--- src/rtl/fifo_pkg.sv ---
// fifo_pkg: shared defaults and helpers for the parametrised FIFO slice.
//   FIFO_DEF_DATA_W / FIFO_DEF_DEPTH : default geometry (8 x 16)
//   fifo_clog2()                      : ceil(log2(n)) usable in constant expressions
//   `FIFO_CNT_W(depth)                : width of an occupancy count able to hold 0..depth
`ifndef FIFO_PKG_SV
`define FIFO_PKG_SV

`define FIFO_CNT_W(depth) (fifo_clog2(depth) + 1)

package fifo_pkg;

   localparam int unsigned FIFO_DEF_DATA_W = 8;
   localparam int unsigned FIFO_DEF_DEPTH  = 16;

   function automatic int unsigned fifo_clog2(input int unsigned n);
      int unsigned r;
      r = 0;
      for (int unsigned v = 1; v < n; v = v << 1) r++;
      return r;
   endfunction

endpackage

`endif

--- src/rtl/fifo_mem_2p.sv ---
// fifo_mem_2p: DEPTH x DATA_W storage, one synchronous write port and one
// asynchronous read port. Contents are not reset.
//   clk   : write clock
//   we    : write enable
//   waddr : write address
//   wdata : write data
//   raddr : read address
//   rdata : read data (combinational from raddr)
module fifo_mem_2p #(
   parameter int unsigned DATA_W = 8,
   parameter int unsigned DEPTH  = 16,
   parameter int unsigned ADDR_W = 4
) (
   input  logic              clk,
   input  logic              we,
   input  logic [ADDR_W-1:0] waddr,
   input  logic [DATA_W-1:0] wdata,
   input  logic [ADDR_W-1:0] raddr,
   output logic [DATA_W-1:0] rdata
);

   logic [DATA_W-1:0] mem [DEPTH];

   always_ff @(posedge clk) begin
      if (we) mem[waddr] <= wdata;
   end

   assign rdata = mem[raddr];

endmodule

--- src/rtl/sync_fifo_param.sv ---
// sync_fifo_param: parametrised single-clock FIFO with count-based flags,
// programmable almost-full/almost-empty thresholds and one-cycle
// overflow/underflow pulses for rejected requests.
//   clk, reset_n (async, active low)
//   wr_en, data_in  : write request and data
//   rd_en, data_out : read request and data
//   full, empty, almost_full, almost_empty, count : occupancy status
//   overflow, underflow : registered one-cycle rejection pulses
// Build option: define FIFO_FWFT_EN for first-word-fall-through output
// (data_out shows the head combinationally, 0 when empty). Default is a
// registered data_out with one cycle read latency.
module sync_fifo_param
   import fifo_pkg::*;
#(
   parameter int unsigned DATA_W   = FIFO_DEF_DATA_W,
   parameter int unsigned DEPTH    = FIFO_DEF_DEPTH,
   parameter int unsigned AF_LEVEL = DEPTH - 2,
   parameter int unsigned AE_LEVEL = 2
) (
   input  logic                            clk,
   input  logic                            reset_n,
   input  logic                            wr_en,
   input  logic [DATA_W-1:0]               data_in,
   input  logic                            rd_en,
   output logic [DATA_W-1:0]               data_out,
   output logic                            full,
   output logic                            empty,
   output logic                            almost_full,
   output logic                            almost_empty,
   output logic [`FIFO_CNT_W(DEPTH)-1:0]   count,
   output logic                            overflow,
   output logic                            underflow
);

   localparam int unsigned ADDR_W = fifo_clog2(DEPTH);
   localparam logic [ADDR_W:0] DEPTH_L = DEPTH[ADDR_W:0];
   localparam logic [ADDR_W:0] AF_L    = AF_LEVEL[ADDR_W:0];
   localparam logic [ADDR_W:0] AE_L    = AE_LEVEL[ADDR_W:0];
   localparam logic [ADDR_W:0] ONE     = {{ADDR_W{1'b0}}, 1'b1};

   logic [ADDR_W:0]   wr_ptr_q, wr_ptr_d;
   logic [ADDR_W:0]   rd_ptr_q, rd_ptr_d;
   logic [ADDR_W:0]   count_q,  count_d;
   logic              overflow_q, underflow_q;
   logic              rd_acc, wr_acc;
   logic [DATA_W-1:0] rd_data;

   assign full         = (count_q == DEPTH_L);
   assign empty        = (count_q == '0);
   assign almost_full  = (count_q >= AF_L);
   assign almost_empty = (count_q <= AE_L);
   assign count        = count_q;
   assign overflow     = overflow_q;
   assign underflow    = underflow_q;

   // A full FIFO still accepts a write when a read frees the slot in the same cycle.
   assign rd_acc = rd_en & ~empty;
   assign wr_acc = wr_en & (~full | rd_acc);

   always_comb begin
      wr_ptr_d = wr_ptr_q;
      rd_ptr_d = rd_ptr_q;
      count_d  = count_q;
      if (wr_acc) wr_ptr_d = wr_ptr_q + ONE;
      if (rd_acc) rd_ptr_d = rd_ptr_q + ONE;
      case ({wr_acc, rd_acc})
         2'b10:   count_d = count_q + ONE;
         2'b01:   count_d = count_q - ONE;
         default: count_d = count_q;
      endcase
   end

   always_ff @(posedge clk or negedge reset_n) begin
      if (!reset_n) begin
         wr_ptr_q    <= '0;
         rd_ptr_q    <= '0;
         count_q     <= '0;
         overflow_q  <= 1'b0;
         underflow_q <= 1'b0;
      end else begin
         wr_ptr_q    <= wr_ptr_d;
         rd_ptr_q    <= rd_ptr_d;
         count_q     <= count_d;
         overflow_q  <= wr_en & ~wr_acc;
         underflow_q <= rd_en & ~rd_acc;
      end
   end

   fifo_mem_2p #(
      .DATA_W (DATA_W),
      .DEPTH  (DEPTH),
      .ADDR_W (ADDR_W)
   ) u_mem (
      .clk   (clk),
      .we    (wr_acc),
      .waddr (wr_ptr_q[ADDR_W-1:0]),
      .wdata (data_in),
      .raddr (rd_ptr_q[ADDR_W-1:0]),
      .rdata (rd_data)
   );

`ifdef FIFO_FWFT_EN
   assign data_out = empty ? '0 : rd_data;
`else
   logic [DATA_W-1:0] dout_q;

   // Read data is captured before the same-edge write, so read+write on a
   // full FIFO returns the old word even though both address the same slot.
   always_ff @(posedge clk or negedge reset_n) begin
      if (!reset_n)    dout_q <= '0;
      else if (rd_acc) dout_q <= rd_data;
   end

   assign data_out = dout_q;
`endif

endmodule
--- config.mk ---
export PLATFORM = ihp-sg13g2
export DESIGN_NAME = sync_fifo_param
export DESIGN_NICKNAME = d
export VERILOG_FILES = /design/src/rtl/fifo_pkg.sv /design/src/rtl/fifo_mem_2p.sv /design/src/rtl/sync_fifo_param.sv
export SDC_FILE = /design/constraint.sdc
export NUM_CORES = 1
export LEC_CHECK = 0
export BUFFER_PORTS_ARGS = -buffer_cell sg13g2_buf_2
export CELL_PAD_IN_SITES_DETAIL_PLACEMENT = 0
export CELL_PAD_IN_SITES_GLOBAL_PLACEMENT = 1
export CORE_ASPECT_RATIO = 0.8
export CORE_MARGIN = 17
export CORE_UTILIZATION = 45
export CTS_CLUSTER_SIZE = 8
export DETAILED_ROUTE_END_ITERATION = 8
export PLACE_DENSITY_LB_ADDON = 0.05
export REMOVE_ABC_BUFFERS = 1
export SLEW_MARGIN = 5
export SYNTH_ARGS = -nofsm -noshare
export SYNTH_HDL_FRONTEND = slang
export SYNTH_HIERARCHICAL = 1
export SYNTH_SLANG_ARGS = --single-unit
export TNS_END_PERCENT = 20
--- constraint.sdc ---
create_clock -name clk -period 1.4 [get_ports clk]
set_input_delay 0.21 -clock clk [delete_from_list [all_inputs] [get_ports clk]]
set_output_delay 0.21 -clock clk [all_outputs]
set_load 0.05 [all_outputs]
==> run metrics <==
outcome finished, violations left; failing checks fanout limit; Antenna Nets Post-Route 0; TritonCTS buffer count 49; Hold Crit Class primary input to asynchronous set/reset pin; start of the worst register-to-register path count[0]; sw frac a little under a quarter; Filler cells 1377; Metal2 Track Usage GR ~17%; WL/cell 31.3 um; CTS tree built; via count 4234; Max transition margin 89.1%; share of the synthesized area in the top cell type 57.3%; Tap Count 0; Final Setup Violations 0; Avg Inst Size Synth about 27 um^2; Tmin final approximately 1.4 ns; antenna violations before repair 0; drc violations 0; WL final 22700 um; Psw 4.47 mW; cell count after synthesis 484; # IOs 31; Slew Limit Fails 0; post-layout util a little under three fifths; Setup Crit Path Kind flip-flop to output port; area delta synth->final 23.5%; worst hold margin 0.0578 ns; share of cells above drive strength 1 19.1%; # rows 39; hold violation total from the final report 0; RSZ-0062 raised after global routing true; GRT Metal3 Usage 13.3%; Clock Latency Late Sink 0.37 ns; Clock Sinks 151; Antenna Diode Count 0; r2r setup slk around 0.01 ns; Setup crit end kind output port; Crit path required time 1.19 ns; PortBufs 30; top cells by area in the synthesized netlist dfrbpq_1, mux2_1, mux4_1; Internal 15.0 mW; CP Launch Type flip-flop; Register Area 7400 um^2; Worst Skew 0.00368 ns; CP Max Fanout 5; Seq cells post-synth roughly 150; chip height around 190 um; drt first pass iters 4; area of the multi-input gates 4850 um^2; gr usage total 7.45%; number of max-cap violations 0; Pwr Density 1220 nW/um^2; yosys warns 4; GR Util Metal4 0%; clock share of power 25.1%; peak supply drop 13.0 mV; GRT overflow 0; DRT Metal2 WL 11500 um; sequential area share after synthesis 57.3%; Die Area around 41000 um^2; largest area contributor in the netlist dfrbpq_1; first-pass GRT wire length 34100 um; initial DRC count around 110; Vias/cell 5.82; cell area after synthesis 12900 um^2; CTS max path bufs 3; largest net degree at the start of global routing 17; Clock Tree Root buf_8; final net count 732; Die Width 223 um; HPWL after DPL 16100 um; combinational share of power 26.7%; most used routing layer Metal2; max-fanout violation count 1; Worst R2R Path Depth 9; H-tree levels 5; Tightest Pin Transition 0.272 ns; Seq pwr share 48.1%; clock-pin slew on the worst setup and hold paths 0.03 ns; Placeable Area 27800 um^2; gpl congestion 0.463; post-synth cell types 30; vias in the first global route 4689; Leakage Power 868 nW; fmax between 0.7 and 0.8 GHz; routed wl Metal3 11000 um; Critical Path AT 1.19 ns; R2R Path End u_mem/mem[15][2]; period utilization 99.9%; Metal4 routed WL 217 um; starting density of the core 46.4%
## sequential cells by signal, summed over array words and instances, names as in the netlist
name / count
data_out: 8
wr_ptr_q: 4
count: 5
rd_ptr_q: 4
underflow: 1
u_mem/mem: 128
overflow: 1
## cell type report
class	count	area share, %
tie	128	5.82
multi-input combinational	276	30.4
timing repair buffer	107	7.39
inverter	7	0.239
clock inverter	9	0.307
sequential	151	46.4
clock buffer	49	9.43
## through the flow
stage / setup WS (ns) / area, um^2 / TNS (ns) / cells / power (mW)
3_5_place_dp: -0.173 / 14100 / -3.39 / 664 / 14.5
5_1_grt: -0.0851 / 15900 / -4.23 / 727 / 20.3
3_3_place_gp: -0.131 / 14100 / -2.61 / 664 / 14.4
4_1_cts: -0.165 / 15800 / -3.06 / 722 / 19.5
6_report: 0.00110 / 15900 / 0 / 727 / 19.5
2_1_floorplan: -0.391 / 13200 / -24.35 / 562 / 13.1
## repair_timing
action | 4_1_cts | 5_1_grt
setup buffers | 0 | 5
hold endpoints to repair | 0 | 0
setup endpoints to repair | 63 | 130
pin swaps | 2 | 5
gates resized for setup | 17 | 14
hold buffers | 0 | 0
## metal layers
metal / up-vias / part of all wire [%]
Metal5: - / 0
Metal4: 0 / 0.95
Metal3: 26 / 48
Metal2: 1947 / 51
Metal1: 2261 / -
## logic make-up (layout without fill, tap and decap cells)
kind of cell    Yosys count  after routing  share of synthesized area (%)
flops                   151            151                           57.3
mux                     173            173                           29.4
buf+inv                  56            172                           5.36
compound gates           28             28                           2.23
other cells               1            128                         0.0562
xor+xnor                 11             11                           1.24
simple gates             64             64                           4.43
## worst max-delay path by stage
stage | slack (ns) | start | to
floorplan | -0.39 | count[1] | u_mem/mem[0][0]
global placement | -0.13 | count[2] | u_mem/mem[10][5]
detailed placement | -0.17 | count[1] | u_mem/mem[14][0]
CTS | -0.17 | count[1] | u_mem/mem[14][2]
global route | -0.09 | count[2] | empty
finish | 0.001 | count[4] | empty
## power by group through the flow
stage / registers [mW] / logic [mW] / clock network (mW)
4_1_cts: 9.40 / 5.17 / 4.95
2_1_floorplan: 9.75 / 3.32 / 0
3_3_place_gp: 9.39 / 5.04 / 0
3_5_place_dp: 9.43 / 5.06 / 0
6_report: 9.39 / 5.21 / 4.90
5_1_grt: 9.55 / 5.58 / 5.15
## cells in the mapped netlist (all sizes together)
library cell / number
dfrbpq: 151
mux2: 141
buf: 49
mux4: 32
nor2: 19
a22oi: 17
nand2: 15
nor3: 10
inv: 7
xnor2: 7
a21oi: 5
nand2b: 5
o21ai: 5
nor2b: 4
xor2: 4
nand3: 3
and2: 2
nand3b: 2
nor4: 2
a21o: 1
or2: 1
or3: 1
tiehi: 1
## critical path, stage by stage (launching register included)
cell	delay, ns
dfrbpq_1	0.18
buf_1	0.12
or3_1	0.19
buf_8	0.10
nor2_2	0.11
buf_8	0.12
## layout by cell type (no fill, tap or decap), types with 7 or more instances in the layout
cell type and n:
nor2_1 13, buf_2 41, buf_4 7, mux2_2 9, xnor2_1 7, tiehi 128
mux2_1 132, inv_1 16, buf_16 16, nand2_1 14, a22oi_1 17, buf_1 42
mux4_1 32, dfrbpq_1 149, buf_8 50
Power figures use the tool's default switching activity.
